$ cat src/rtl/player_action_encoder_pkg.sv
// Shared definitions for the fighter button front end: action codes, button bit
// positions, FSM state encoding and the attack pending/edge payload.
package player_action_encoder_pkg;

  localparam int unsigned ACT_W = 6;

  typedef logic [ACT_W-1:0] act_t;

  localparam act_t ACT_NONE       = 6'b000000;
  localparam act_t ACT_PUNCH      = 6'b000001;
  localparam act_t ACT_KICK       = 6'b000010;
  localparam act_t ACT_JUMP       = 6'b000100;
  localparam act_t ACT_WAIT       = 6'b001000;
  localparam act_t ACT_MOVE_LEFT  = 6'b010000;
  localparam act_t ACT_MOVE_RIGHT = 6'b100000;

  localparam int unsigned BTN_PUNCH = 0;
  localparam int unsigned BTN_KICK  = 1;
  localparam int unsigned BTN_JUMP  = 2;
  localparam int unsigned BTN_WAIT  = 3;
  localparam int unsigned BTN_LEFT  = 4;
  localparam int unsigned BTN_RIGHT = 5;

  typedef enum logic [1:0] {
    ST_IDLE = 2'd0,
    ST_AIR  = 2'd1,
    ST_COOL = 2'd2
  } fsm_state_t;

  typedef struct packed {
    logic jump;
    logic kick;
    logic punch;
  } attack_t;

  // Level-sampled actions: right beats left beats wait, so the result stays one-hot.
  function automatic act_t level_action(input logic right, input logic left, input logic wt);
    act_t a;
    a = ACT_NONE;
    if (right)     a = ACT_MOVE_RIGHT;
    else if (left) a = ACT_MOVE_LEFT;
    else if (wt)   a = ACT_WAIT;
    return a;
  endfunction

endpackage

$ cat src/rtl/player_action_encoder_if.sv
// Button inputs and tick-rate action outputs of one fighter's encoder.
interface player_action_encoder_if;
  import player_action_encoder_pkg::*;

  logic [ACT_W-1:0] btn_raw;
  act_t             action_out;
  logic             action_vld;
  logic             tick;

  modport master (output btn_raw, input action_out, input action_vld, input tick);
  modport slave  (input btn_raw, output action_out, output action_vld, output tick);
endinterface

$ cat src/rtl/player_action_encoder_btn_debounce.sv
// One push-button: two-flop synchroniser followed by a consecutive-sample debouncer.
module btn_debounce #(
  parameter int unsigned DEBOUNCE_CYCLES = 4
) (
  input  logic clk,
  input  logic rst_n,
  input  logic btn_i,
  output logic level_o
);

  localparam int unsigned CNT_W = $clog2(DEBOUNCE_CYCLES + 1);

  logic             sync1_q, sync2_q;
  logic             level_q, level_d;
  logic [CNT_W-1:0] cnt_q, cnt_d;

  // Any sample matching the level restarts the run; a full run flips the level.
  always_comb begin
    level_d = level_q;
    cnt_d   = cnt_q;
    if (sync2_q == level_q) begin
      cnt_d = '0;
    end else if (cnt_q == CNT_W'(DEBOUNCE_CYCLES - 1)) begin
      level_d = ~level_q;
      cnt_d   = '0;
    end else begin
      cnt_d = cnt_q + CNT_W'(1);
    end
  end

  always_ff @(posedge clk or negedge rst_n) begin
    if (!rst_n) begin
      sync1_q <= 1'b0;
      sync2_q <= 1'b0;
      level_q <= 1'b0;
      cnt_q   <= '0;
    end else begin
      sync1_q <= btn_i;
      sync2_q <= sync1_q;
      level_q <= level_d;
      cnt_q   <= cnt_d;
    end
  end

  assign level_o = level_q;

endmodule

$ cat src/rtl/player_action_encoder.sv
// Fighter input front end: debounced buttons -> one prioritised one-hot action per
// game tick, with jump airtime and post-attack cooldown.
module player_action_encoder
  import player_action_encoder_pkg::*;
#(
  parameter int unsigned DEBOUNCE_CYCLES = 4,
  parameter int unsigned TICK_DIV        = 8,
  parameter int unsigned JUMP_TICKS      = 2,
  parameter int unsigned COOLDOWN_TICKS  = 1
) (
  input logic                    clk,
  input logic                    rst_n,
  player_action_encoder_if.slave act_if
);

  localparam int unsigned DIV_W  = $clog2(TICK_DIV);
  localparam int unsigned AIR_W  = $clog2(JUMP_TICKS + 1);
  localparam int unsigned COOL_W = (COOLDOWN_TICKS < 1) ? 1 : $clog2(COOLDOWN_TICKS + 1);

  logic [ACT_W-1:0]  lvl;
  attack_t           atk_lvl_c, atk_edge_c, pend_in_c;
  attack_t           lvl_prev_q;
  attack_t           pend_q, pend_d;
  logic [DIV_W-1:0]  div_q, div_d;
  logic              tick_q, tick_d;
  logic              vld_q, vld_d;
  act_t              act_q, act_d;
  fsm_state_t        state_q, state_d;
  logic [AIR_W-1:0]  air_q, air_d;
  logic [COOL_W-1:0] cool_q, cool_d;

  for (genvar b = 0; b < ACT_W; b++) begin : g_btn
    btn_debounce #(
      .DEBOUNCE_CYCLES(DEBOUNCE_CYCLES)
    ) u_db (
      .clk    (clk),
      .rst_n  (rst_n),
      .btn_i  (act_if.btn_raw[b]),
      .level_o(lvl[b])
    );
  end

  // Rising edges of the debounced attack buttons.
  always_comb begin
    atk_lvl_c.jump   = lvl[BTN_JUMP];
    atk_lvl_c.kick   = lvl[BTN_KICK];
    atk_lvl_c.punch  = lvl[BTN_PUNCH];
    atk_edge_c.jump  = atk_lvl_c.jump  & ~lvl_prev_q.jump;
    atk_edge_c.kick  = atk_lvl_c.kick  & ~lvl_prev_q.kick;
    atk_edge_c.punch = atk_lvl_c.punch & ~lvl_prev_q.punch;
  end

  // Tick divider plus pending latch and action FSM, all advancing on the registered tick.
  always_comb begin
    div_d   = (div_q == DIV_W'(TICK_DIV - 1)) ? '0 : div_q + DIV_W'(1);
    tick_d  = (div_d == DIV_W'(TICK_DIV - 1));
    vld_d   = tick_q;
    act_d   = act_q;
    state_d = state_q;
    air_d   = air_q;
    cool_d  = cool_q;

    // Edges arriving this cycle are visible to a tick on the same cycle.
    pend_in_c = pend_q;
    case (state_q)
      ST_IDLE: begin
        pend_in_c.jump  = pend_q.jump  | atk_edge_c.jump;
        pend_in_c.kick  = pend_q.kick  | atk_edge_c.kick;
        pend_in_c.punch = pend_q.punch | atk_edge_c.punch;
      end
      ST_COOL: pend_in_c.jump = pend_q.jump | atk_edge_c.jump;
      default: pend_in_c = '0;
    endcase
    pend_d = pend_in_c;

    if (tick_q) begin
      if (state_q == ST_AIR) begin
        act_d  = ACT_JUMP;
        pend_d = '0;
        if (air_q <= AIR_W'(1)) begin
          air_d   = '0;
          state_d = ST_IDLE;
        end else begin
          air_d = air_q - AIR_W'(1);
        end
      end else if (pend_in_c.jump) begin
        act_d   = ACT_JUMP;
        pend_d  = '0;
        cool_d  = '0;
        state_d = ST_IDLE;
        if (JUMP_TICKS > 1) begin
          state_d = ST_AIR;
          air_d   = AIR_W'(JUMP_TICKS - 1);
        end
      end else if ((state_q == ST_IDLE) && (pend_in_c.punch || pend_in_c.kick)) begin
        // Punch outranks kick; the loser stays pending for after the cooldown.
        if (pend_in_c.punch) begin
          act_d        = ACT_PUNCH;
          pend_d.punch = 1'b0;
        end else begin
          act_d       = ACT_KICK;
          pend_d.kick = 1'b0;
        end
        if (COOLDOWN_TICKS > 0) begin
          state_d = ST_COOL;
          cool_d  = COOL_W'(COOLDOWN_TICKS);
        end
      end else begin
        act_d = level_action(lvl[BTN_RIGHT], lvl[BTN_LEFT], lvl[BTN_WAIT]);
        if (state_q == ST_COOL) begin
          if (cool_q <= COOL_W'(1)) begin
            cool_d  = '0;
            state_d = ST_IDLE;
          end else begin
            cool_d = cool_q - COOL_W'(1);
          end
        end
      end
    end
  end

  always_ff @(posedge clk or negedge rst_n) begin
    if (!rst_n) begin
      div_q      <= '0;
      tick_q     <= 1'b0;
      vld_q      <= 1'b0;
      act_q      <= ACT_NONE;
      state_q    <= ST_IDLE;
      air_q      <= '0;
      cool_q     <= '0;
      pend_q     <= '0;
      lvl_prev_q <= '0;
    end else begin
      div_q      <= div_d;
      tick_q     <= tick_d;
      vld_q      <= vld_d;
      act_q      <= act_d;
      state_q    <= state_d;
      air_q      <= air_d;
      cool_q     <= cool_d;
      pend_q     <= pend_d;
      lvl_prev_q <= atk_lvl_c;
    end
  end

  assign act_if.action_out = act_q;
  assign act_if.action_vld = vld_q;
  assign act_if.tick       = tick_q;

endmodule

$ cat src/flat_wrapper.sv
// flat-port wrapper written by rule: the top's interface ports become plain ports
module player_action_encoder_flat import player_action_encoder_pkg::*;
#(
  parameter int unsigned DEBOUNCE_CYCLES = 4,
  parameter int unsigned TICK_DIV        = 8,
  parameter int unsigned JUMP_TICKS      = 2,
  parameter int unsigned COOLDOWN_TICKS  = 1
)
  (clk, rst_n, act_if_btn_raw, act_if_action_out, act_if_action_vld, act_if_tick);
  player_action_encoder_if act_if_i ();
  input logic clk;
  input logic rst_n;
  input wire logic [$bits(act_if_i.btn_raw)-1:0] act_if_btn_raw;
  output wire logic [$bits(act_if_i.action_out)-1:0] act_if_action_out;
  output wire logic [$bits(act_if_i.action_vld)-1:0] act_if_action_vld;
  output wire logic [$bits(act_if_i.tick)-1:0] act_if_tick;
  assign act_if_i.btn_raw = act_if_btn_raw;
  assign act_if_action_out = act_if_i.action_out;
  assign act_if_action_vld = act_if_i.action_vld;
  assign act_if_tick = act_if_i.tick;
  player_action_encoder #(.DEBOUNCE_CYCLES(DEBOUNCE_CYCLES), .TICK_DIV(TICK_DIV), .JUMP_TICKS(JUMP_TICKS), .COOLDOWN_TICKS(COOLDOWN_TICKS)) u_core (.clk(clk), .rst_n(rst_n), .act_if(act_if_i));
endmodule
$ cat config.mk
export PLATFORM = asap7
export DESIGN_NAME = player_action_encoder_flat
export DESIGN_NICKNAME = d
export VERILOG_FILES = /design/src/rtl/player_action_encoder_pkg.sv /design/src/rtl/player_action_encoder_if.sv /design/src/rtl/player_action_encoder_btn_debounce.sv /design/src/rtl/player_action_encoder.sv /design/src/flat_wrapper.sv
export SDC_FILE = /design/constraint.sdc
export NUM_CORES = 1
export LEC_CHECK = 0
export ABC_AREA = 1
export BUFFER_PORTS_ARGS = -buffer_cell BUFx2_ASAP7_75t_R
export CAP_MARGIN = 30
export CORE_MARGIN = 1.5
export CORE_UTILIZATION = 50
export CORNER = BC
export CTS_BUF_LIST = BUFx16f_ASAP7_75t_R
export CTS_CLUSTER_SIZE = 20
export DETAILED_ROUTE_END_ITERATION = 12
export GPL_TIMING_DRIVEN = 0
export PLACE_DENSITY = 0.7
export SYNTH_ARGS = -nofsm -noshare
export SYNTH_HDL_FRONTEND = slang
export SYNTH_SLANG_ARGS = --single-unit
$ cat constraint.sdc
# times in ps, capacitances in fF
create_clock -name clk -period 170 [get_ports clk]
set_input_delay 34 -clock clk [delete_from_list [all_inputs] [get_ports clk]]
set_output_delay 34 -clock clk [all_outputs]
set_load 10 [all_outputs]
==> out/results.ini, run 1 <==
[routing]
ant_nets = 0
drcViolationCount = 0
num_vias = 1987
vias_per_cell = 5.44
first_pass_iters = 2
drtIter0Drc = 89
wl_um = 474
detail_route.wl_per_cell_um = 1.30

[cells_and_area]
ff_latch_area_um2 = 21.6
nFillCells = 365
nets = 308
syn2layout_area_growth_pct = 25.4
final_cell_area_um2 = 44.9
layout-drive-gt1-share_pct = 25.9
multi_input_area_um2 = 11.6
diodes = 0

[cts]
root_buffer = BUFx16f
cts_num_sinks = 57
cts_max_path_buffers = 2
htreeDepth = 3
clock_latency_ps = 38
clkTransAtPathRegs_ps = 9
numCtsBuffers = 9
cts_tree = built

[floorplanning]
dieHeight_um = 11.5
io_pins = 16
die_x_um = 11.5
coreArea_um2 = 68.2
initial_utilization_pct = 52.5
die-area_um2 = 131
num_rows = 30

[logic_synthesis]
syn_avg_cell_area_um2 = 0.169
synthCells = 212
async_flop_share_pct = 100
seq_area_frac_synth_pct = 60.4
synth_commonest_cells = DFFASRHQNx1 (57), INVx1 (39), AND3x1 (19)
synth_cell_types = 26
ys_warn_count = 1
yosysTopAreaCellShare_pct = 60.4
yosysMostFrequentCell = DFFASRHQNx1
yosys-top-cells-area = DFFASRHQNx1 (60%), XOR2x2 (5.8%), INVx1 (4.8%)
syn_area_um2 = 35.8
synth_top_area_cell = DFFASRHQNx1
ys_ff_latch = 57
ys.flop_type = DFFASRHQNx1

[worst_hold_path]
hold_start = act_if_btn_raw[5]
min_path_cells = 2
min_to = u_core.g_btn[5].u_db.sync1_q
hp-class = in2reg

[timing]
finalHoldViolations = 0
skew_ps = 4.43
tightest_slew_ps = 178
min_period_ps = 165
rsz0062_at_grt = no
max_freq_mhz = 6050
fin_crit_sh_pct = 97.2
maxSlewHeadroom_pct = 44.5
drv_slew = 0
finalSetupViolCount = 0
fin_hold_ws_ps = 7.03
final.setup.tns_ps = 0

[critical_path]
crit_fanout = 8
reg2reg_from = u_core.g_btn[2].u_db.level_o
reg2reg_slack_ps = 14
arrival_ps = 131
worstRegToRegCells = 6
endpoint_kind = output port
r2r-end = u_core.pend_q[0]
start_kind = register
worst-setup-path-type = reg2out
required_ps = 136

[placed_design]
place_area_um2 = 41.1
io_buffers = 15
globalplace.congestion = 0.499
hpwl_um = 334

[power]
total_power_mw = 2.22
leakage_nw = 21.1
ir_drop_uv = 17800
power_density_nw_per_um2 = 49500

[global_route]
overflow = 0
grt_max_degree = 58
grt_pass1_vias = 1852
grt.total_usage_pct = 4.77
grt_first_pass_wirelength_um = 813

[status]
status = finished clean

[flow_run]
max_cap_violations = 0

worst max path at each step:
stage                                 start         endpoint  slack (ps)  cells past startpoint
2_1_floorplan  u_core.g_btn[2].u_db.level_o  u_core.air_q[1]          24                      7
3_3_place_gp   u_core.g_btn[2].u_db.level_o  u_core.air_q[1]          17                      7
3_5_place_dp   u_core.g_btn[2].u_db.level_o  u_core.air_q[1]          16                      7
4_1_cts                  u_core.act_if.tick      act_if_tick         0.8                      2
5_1_grt                  u_core.act_if.tick      act_if_tick         0.6                      2
6_report                 u_core.act_if.tick      act_if_tick           5                      2
state kept, by name, summed over array words and instances (netlist names), 3 cells and up:
| name | flops |
|---|---|
| u_core.act_if.action_out | 6 |
| u_core.div_q | 3 |
| u_core.g_btn.u_db.cnt_q | 18 |
| u_core.g_btn.u_db.level_o | 6 |
| u_core.g_btn.u_db.sync1_q | 6 |
| u_core.g_btn.u_db.sync2_q | 6 |
| u_core.lvl_prev_q | 3 |
| u_core.pend_q | 3 |
repair_timing:
item,4_1_cts,5_1_grt
hold buffers,6,0
resized for setup,1,1
setup buffers,0,0
endpoints found under the setup margin,1,1
endpoints found under the hold margin,6,0
critical path: stages (launching register included):
cell	delay, ps
DFFASRHQNx1	48
INVx3	19
BUFx3	25
report_power, final:
part	switching (mW)	leakage, nW	internal, mW	total [mW]
logic	0.443	11.6	0.310	0.753
clock network	0.250	3.21	0.494	0.744
registers	0.112	6.36	0.613	0.725
total	0.805	21.1	1.42	2.22
cells by family (layout without fill, tap and decap cells):
group                     after synthesis  after routing  synth area share [%]
other                                   1             57                 0.122
and+or+nand+nor                        69             69                  18.7
buffers and inverters                  48             85                  7.05
AOI/OAI and AO/OA                      23             23                  7.49
xor gates and xnor gates               14             14                  6.27
DFF                                    57             57                  60.4
metrics by stage:
step | setup slack (ps) | util, % | instances
2_1_floorplan | 23.5 | - | 268
3_3_place_gp | 16.6 | 60.2 | 343
3_5_place_dp | 16.0 | 60.2 | 343
4_1_cts | 0.787 | 65.8 | 365
5_1_grt | 0.553 | 65.8 | 365
6_report | 4.74 | 65.8 | 365
placed cells by master (no fill, tap or decap), drive strengths merged:
cell,synthesis,routed
AND2,7,7
AND3,20,20
AO21,3,3
AOI21,7,7
AOI211,1,1
BUF,3,33
DFFASRHQN,57,57
INV,45,52
NAND2,20,20
NAND3,1,1
NOR2,17,17
OA21,2,2
OAI21,8,8
OAI22,2,2
OR2,1,1
OR4,3,3
TIEHI,1,57
XNOR2,1,1
XOR2,13,13
per-layer routing:
layer / routed length [um] / track usage [%] / vias up / part of all wire (%)
M5: 19 / 2.34 / 0 / 4.0
M7: 0 / 0 / - / 0
M3: 229 / 8.61 / 70 / 48
M4: 36 / 2.30 / 15 / 7.6
M2: 188 / 10.4 / 1140 / 40
M6: 0 / 0 / 0 / 0
M1: - / - / 762 / -
cell type report:
class,count,area share [%]
Sequential cell,57,48.1
Multi-Input combinational cell,106,25.9
Clock buffer,9,6.43
Tie cell,57,5.55
Inverter,45,4.74
Tap cell,60,3.90
Timing Repair Buffer,21,3.44
Clock inverter,7,1.01
Buffer,3,0.909
(Power assumes the default switching activity.)
==> run 2: changes to the inputs <==
CORE_UTILIZATION = 25   (was 50)
PLACE_DENSITY = 0.42   (was 0.7)
SLEW_MARGIN = 15   (was default)
==> run 2 against run 1 <==
  * Via count shrank 3.0%
  * Sequential cell count is the same
  * Utilization shrank 33 points
  * Final area grew 2.0%
  * Largest power group unchanged
==> out/results.ini, run 2 (synthesized netlist as in run 1, its figures left out) <==
[placed_design]
place_area_um2 = 41.8  ; +1.8%
hpwl_um = 346  ; +3.6%
globalplace.congestion = 0.508  ; +1.6%
io_buffers = 15  ; unchanged

[critical_path]
slowest_delay_ps = 50  ; +2 ps
cpLargestDelayFamily = flip-flops
crit_slowest_cell = DFFASRHQNx1
crit_fanout = 5  ; -3
endpoint_kind = register
start_kind = register
worstPathCellList = INVx4, AOI21x1, NAND2x2, NAND2x2, NOR2x2, INVx2, OA21x2
required_ps = 191  ; +55 ps
worst-setup-path-type = reg2reg
cp_common_cell = NAND2x2
arrival_ps = 180  ; +49 ps
crit_buf_inv = 2  ; unchanged

[timing]
min_period_ps = 159  ; -6.04 ps
finalSetupViolCount = 0  ; unchanged
finalHoldViolations = 0  ; unchanged
skew_ps = 3.45  ; -0.980 ps
maxSlewHeadroom_pct = 40.4  ; -4.1 points
drv_slew = 0  ; unchanged
rsz0062_at_grt = no
tightest_slew_ps = 191  ; +13.1 ps
max_freq_mhz = 6280  ; +3.8%
final.setup.tns_ps = 0  ; unchanged
fin_hold_ws_ps = 7.53  ; +0.495 ps
fin_crit_sh_pct = 93.7  ; -3.6 points

[cts]
numCtsBuffers = 9  ; unchanged
htreeDepth = 3  ; unchanged
root_buffer = BUFx16f
cts_num_sinks = 57  ; unchanged
clkTransAtPathRegs_ps = 8  ; about the same
cts_tree = built
clock_latency_ps = 37  ; about the same
cts_max_path_buffers = 2  ; unchanged

[floorplanning]
die-area_um2 = 224  ; +71%
num_rows = 43  ; +43%
initial_utilization_pct = 25.8  ; -27 points
io_pins = 16  ; unchanged
coreArea_um2 = 139  ; +100%
die_x_um = 15.0  ; +31%
dieHeight_um = 15.0  ; +31%

[cells_and_area]
largest_register_ffs = 18  ; unchanged
ff_latch_area_um2 = 21.6  ; unchanged
nFillCells = 651  ; +78%
syn2layout_area_growth_pct = 28.0
final_cell_area_um2 = 45.8  ; +2.0%
layout_common_cells = DFFASRHQNx1 (57), TIEHIx1 (57), INVx1 (39), BUFx2 (20), AND3x1 (19)
layout-drive-gt1-share_pct = 26.4  ; +0.48 points
multi_input_area_um2 = 11.6  ; unchanged
max_flop_register = u_core.g_btn.u_db.cnt_q
diodes = 0  ; unchanged
nets = 311  ; +0.97%

[routing]
wl_m4_um = 20  ; -44%
route.m3.wl_um = 248  ; +8.3%
vias_per_cell = 4.90  ; -9.9%
num_vias = 1927  ; -3.0%
first_pass_iters = 2  ; unchanged
wl_um = 511  ; +7.8%
drt-m2-wl_um = 218  ; +16%
drtIter0Drc = 54  ; -39%
ant_nets = 0  ; unchanged
drcViolationCount = 0  ; unchanged
detail_route.wl_per_cell_um = 1.30  ; +0.13%

[global_route]
overflow = 0  ; unchanged
grt_max_degree = 58  ; unchanged
grt_pass1_vias = 1811  ; -2.2%
grt.total_usage_pct = 3.10  ; -1.7 points
grt_first_pass_wirelength_um = 873  ; +7.4%

[power]
power_density_nw_per_um2 = 48200  ; -2.7%
ir_drop_uv = 12300  ; -31%
leakage_nw = 21.4  ; +1.1%

[status]
status = finished clean

[worst_hold_path]
hp-class = in2reg

[flow_run]
max_cap_violations = 0  ; unchanged

## run 2: path summary, 6_finish.rpt
check / startpoint / to / slack [ps] / cells after the start
hold / removal: act_if_btn_raw[3] / u_core.g_btn[3].u_db.sync1_q / 8 / 2
hold reg to reg: u_core.g_btn[3].u_db.sync1_q / u_core.g_btn[3].u_db.sync2_q / 31 / 1
max in group asynchronous: rst_n / u_core.act_if.action_out[2] / 96 / 1
setup reg to reg: u_core.g_btn[2].u_db.level_o / u_core.air_q[1] / 11 / 7
min in group asynchronous: rst_n / u_core.g_btn[2].u_db.sync1_q / 34 / 1
setup / recovery: u_core.g_btn[2].u_db.level_o / u_core.air_q[1] / 11 / 7
## run 2: stage by stage
stage | std cells | util (%) | power, mW | setup WS, ps
after global placement | 369 | 30.2 | 1.49 | 15.2
after detailed placement | 369 | 30.2 | 1.49 | 14.6
after floorplan | 268 | - | 1.40 | 23.5
after CTS | 390 | 32.9 | 2.23 | 0.939
after global routing | 393 | 33.1 | 2.29 | 6.62
final | 393 | 33.1 | 2.21 | 10.8
## run 2: timing repair
item,4_1_cts,5_1_grt
setup endpoints to repair,1,1
gates cloned,0,0
resized for setup,2,0
hold endpoints to repair,6,0
setup buffers,0,3
hold buffers,6,0
## run 2: layer usage
| layer | part of all wire (%) | track usage (%) | vias up |
|---|---|---|---|
| M2 | 43 | 6.74 | 1103 |
| M1 | - | - | 767 |
| M5 | 4.7 | 1.89 | 0 |
| M4 | 3.9 | 1.17 | 19 |
| M7 | 0 | 0 | - |
| M6 | 0 | 0 | 0 |
| M3 | 49 | 5.55 | 38 |
## run 2: report_power, final
part	switching, mW	internal [mW]
combinational	0.444	0.310
clock	0.240	0.489
sequential	0.111	0.613
total	0.795	1.41
## run 2: area by class of cell
| cell class | instances | share of cell area, % |
|---|---|---|
| Tie cell | 57 | 5.44 |
| Tap cell | 86 | 5.47 |
| Buffer | 3 | 0.891 |
| Clock buffer | 9 | 6.30 |
| Clock inverter | 6 | 0.764 |
| Multi-Input combinational cell | 106 | 25.4 |
| Timing Repair Buffer | 24 | 3.95 |
| Inverter | 45 | 4.65 |
| Sequential cell | 57 | 47.2 |
==> run 3: changes to the inputs <==
--- a/config.mk
+++ b/config.mk
@@ -13,3 +13,2 @@
 export CORNER = BC
-export CTS_BUF_LIST = BUFx16f_ASAP7_75t_R
 export CTS_CLUSTER_SIZE = 20
--- a/constraint.sdc
+++ b/constraint.sdc
@@ -4,2 +4,2 @@
 set_output_delay 34 -clock clk [all_outputs]
-set_load 10 [all_outputs]
+set_load 5 [all_outputs]
==> run 3 against run 2 <==
  * Critical path depth is 1 lower
  * Critical endpoint is now u_core.pend_q[0]
  * Sequential power decreased by 0.7%
  * Wire length rose by 1.6%
  * Die area did not move
==> out/results.ini, run 3 (synthesized netlist as in run 1, its figures left out) <==
[floorplanning]
io_pins = 16  ; unchanged
coreArea_um2 = 139  ; unchanged
initial_utilization_pct = 25.8  ; unchanged
die_x_um = 15.0  ; unchanged
num_rows = 43  ; unchanged
die-area_um2 = 224  ; unchanged
dieHeight_um = 15.0  ; unchanged

[placed_design]
globalplace.congestion = 0.508  ; unchanged
pre_cts_slack_ps = 14.6  ; unchanged
io_buffers = 15  ; unchanged
hpwl_um = 346  ; unchanged
place_area_um2 = 41.8  ; unchanged

[cts]
cts_tree = built
root_buffer = BUFx4
clkTransAtPathRegs_ps = 15  ; +7 ps
clock_latency_ps = 45  ; +8 ps
cts_max_path_buffers = 2  ; unchanged
cts_num_sinks = 57  ; unchanged
htreeDepth = 3  ; unchanged
numCtsBuffers = 9  ; unchanged

[critical_path]
required_ps = 201  ; +10 ps
endpoint_kind = register
worstRegToRegCells = 6  ; -1
crit_slowest_cell = DFFASRHQNx1
start_kind = register
worstPathCellList = INVx4, AOI21x1, INVx2, NAND2x2, OR2x2, AND3x2
worst-setup-path-type = reg2reg
crit_fanout = 3  ; -2
arrival_ps = 188  ; +8 ps
slowest_delay_ps = 52  ; +2 ps

[routing]
wl_um = 519  ; +1.6%
wl_m4_um = 20  ; unchanged
drtIter0Drc = 35  ; -35%
first_pass_iters = 2  ; unchanged
ant_nets = 0  ; unchanged
detail_route.wl_per_cell_um = 1.30  ; +0.29%
num_vias = 1945  ; +0.93%
drcViolationCount = 0  ; unchanged
vias_per_cell = 4.89  ; -0.33%
drt-m2-wl_um = 220  ; +0.92%
route.m3.wl_um = 249  ; +0.40%

[cells_and_area]
nFillCells = 670  ; +2.9%
syn2layout_area_growth_pct = 25.9
diodes = 0  ; unchanged
max_flop_register = u_core.g_btn.u_db.cnt_q
layout_common_cells = DFFASRHQNx1 (57), TIEHIx1 (57), INVx1 (39), BUFx2 (27), AND3x1 (19)
ff_latch_area_um2 = 21.6  ; unchanged
nets = 316  ; +1.6%
layout-drive-gt1-share_pct = 27.6  ; +1.2 points
largest_register_ffs = 18  ; unchanged
multi_input_area_um2 = 11.6  ; unchanged
final_cell_area_um2 = 45.1  ; -1.7%

[timing]
finalHoldViolations = 0  ; unchanged
rsz0062_at_grt = no
tightest_slew_ps = 190  ; -0.566 ps
finalSetupViolCount = 0  ; unchanged
drv_slew = 0  ; unchanged
skew_ps = 2.51  ; -0.939 ps
max_freq_mhz = 6350  ; +1.1%
fin_crit_sh_pct = 92.6  ; -1.0 points
final.setup.tns_ps = 0  ; unchanged
finalWorstSetupSlack_ps = 12.5  ; +1.73 ps
fin_hold_ws_ps = 10.4  ; +2.86 ps
min_period_ps = 157  ; -1.73 ps
maxSlewHeadroom_pct = 40.6  ; +0.18 points

[worst_hold_path]
hp-class = in2reg
min_path_cells = 3  ; +1

[flow_run]
max_cap_violations = 0  ; unchanged

[global_route]
grt.total_usage_pct = 3.15  ; +0.049 points
overflow = 0  ; unchanged
grt_first_pass_wirelength_um = 879  ; +0.69%
grt_pass1_vias = 1844  ; +1.8%
grt_max_degree = 58  ; unchanged

[power]
ir_drop_uv = 8690  ; -29%
power_density_nw_per_um2 = 43200  ; -10%
leakage_nw = 20.2  ; -5.3%
total_power_mw = 1.94  ; -12%

[status]
status = finished clean

[run 3: cell types whose count changed in the layout (fill, tap and decap cells not counted)]
cell / before / now
BUFx12: 0 / 3
BUFx4: 0 / 9
INVx2: 9 / 3
BUFx8: 0 / 3
BUFx16f: 9 / 0
BUFx2: 20 / 27
BUFx3: 4 / 2
[run 3: routing by layer]
metal,track usage (%),vias up,part of all wire [%]
M1,-,777,-
M2,6.81,1102,42
M3,5.63,45,48
M4,0.957,21,3.9
M5,2.22,0,5.4
M6,0,0,0
M7,0,-,0
[run 3: final cells by class]
type / instances / share of cell area (%)
tie cells: 57 / 5.53
well taps: 86 / 5.57
clock buffers: 15 / 4.76
repair buffers: 29 / 4.76
multi-input cells: 106 / 25.8
inverters: 45 / 4.72
flip-flops and latches: 57 / 48.0
plain buffers: 3 / 0.906
[run 3: final timing paths]
path / start / to / slack, ps
worst min-delay path: act_if_btn_raw[3] / u_core.g_btn[3].u_db.sync1_q / 10
min in group asynchronous: rst_n / u_core.g_btn[2].u_db.sync1_q / 26
worst max-delay path: u_core.g_btn[2].u_db.level_o / u_core.pend_q[0] / 13
worst max register to register: u_core.g_btn[2].u_db.level_o / u_core.pend_q[0] / 13
max in group asynchronous: rst_n / u_core.g_btn[5].u_db.cnt_q[1] / 108
worst min register to register: u_core.g_btn[2].u_db.sync1_q / u_core.g_btn[2].u_db.sync2_q / 31
[run 3: metrics by stage]
step	util, %	cells
3_3_place_gp	30.2	369
5_1_grt	32.5	398
6_report	32.5	398
3_5_place_dp	30.2	369
4_1_cts	32.5	398
2_1_floorplan	-	268
[run 3: critical path: cells and delay by family, from the launching register on]
kind                   cells  cell delay (ps)
buffers and inverters      2               21
AO/OA/AOI/OAI              1               17
flip-flops                 1               52
AND/OR/NAND/NOR            3               51
[run 3: timing repair]
| item | in CTS | in global routing |
|---|---|---|
| hold endpoints to repair | 6 | 0 |
| gates resized for setup | 1 | 0 |
| setup buffers | 2 | 0 |
| hold buffers | 12 | 0 |
| endpoints found under the setup margin | 1 | 0 |
[run 3: power by group]
part           switching [mW]  internal, mW  total (mW)
registers               0.111         0.609       0.719
clock network           0.180         0.322       0.502
logic                   0.410         0.312       0.723
total                   0.701          1.24        1.94
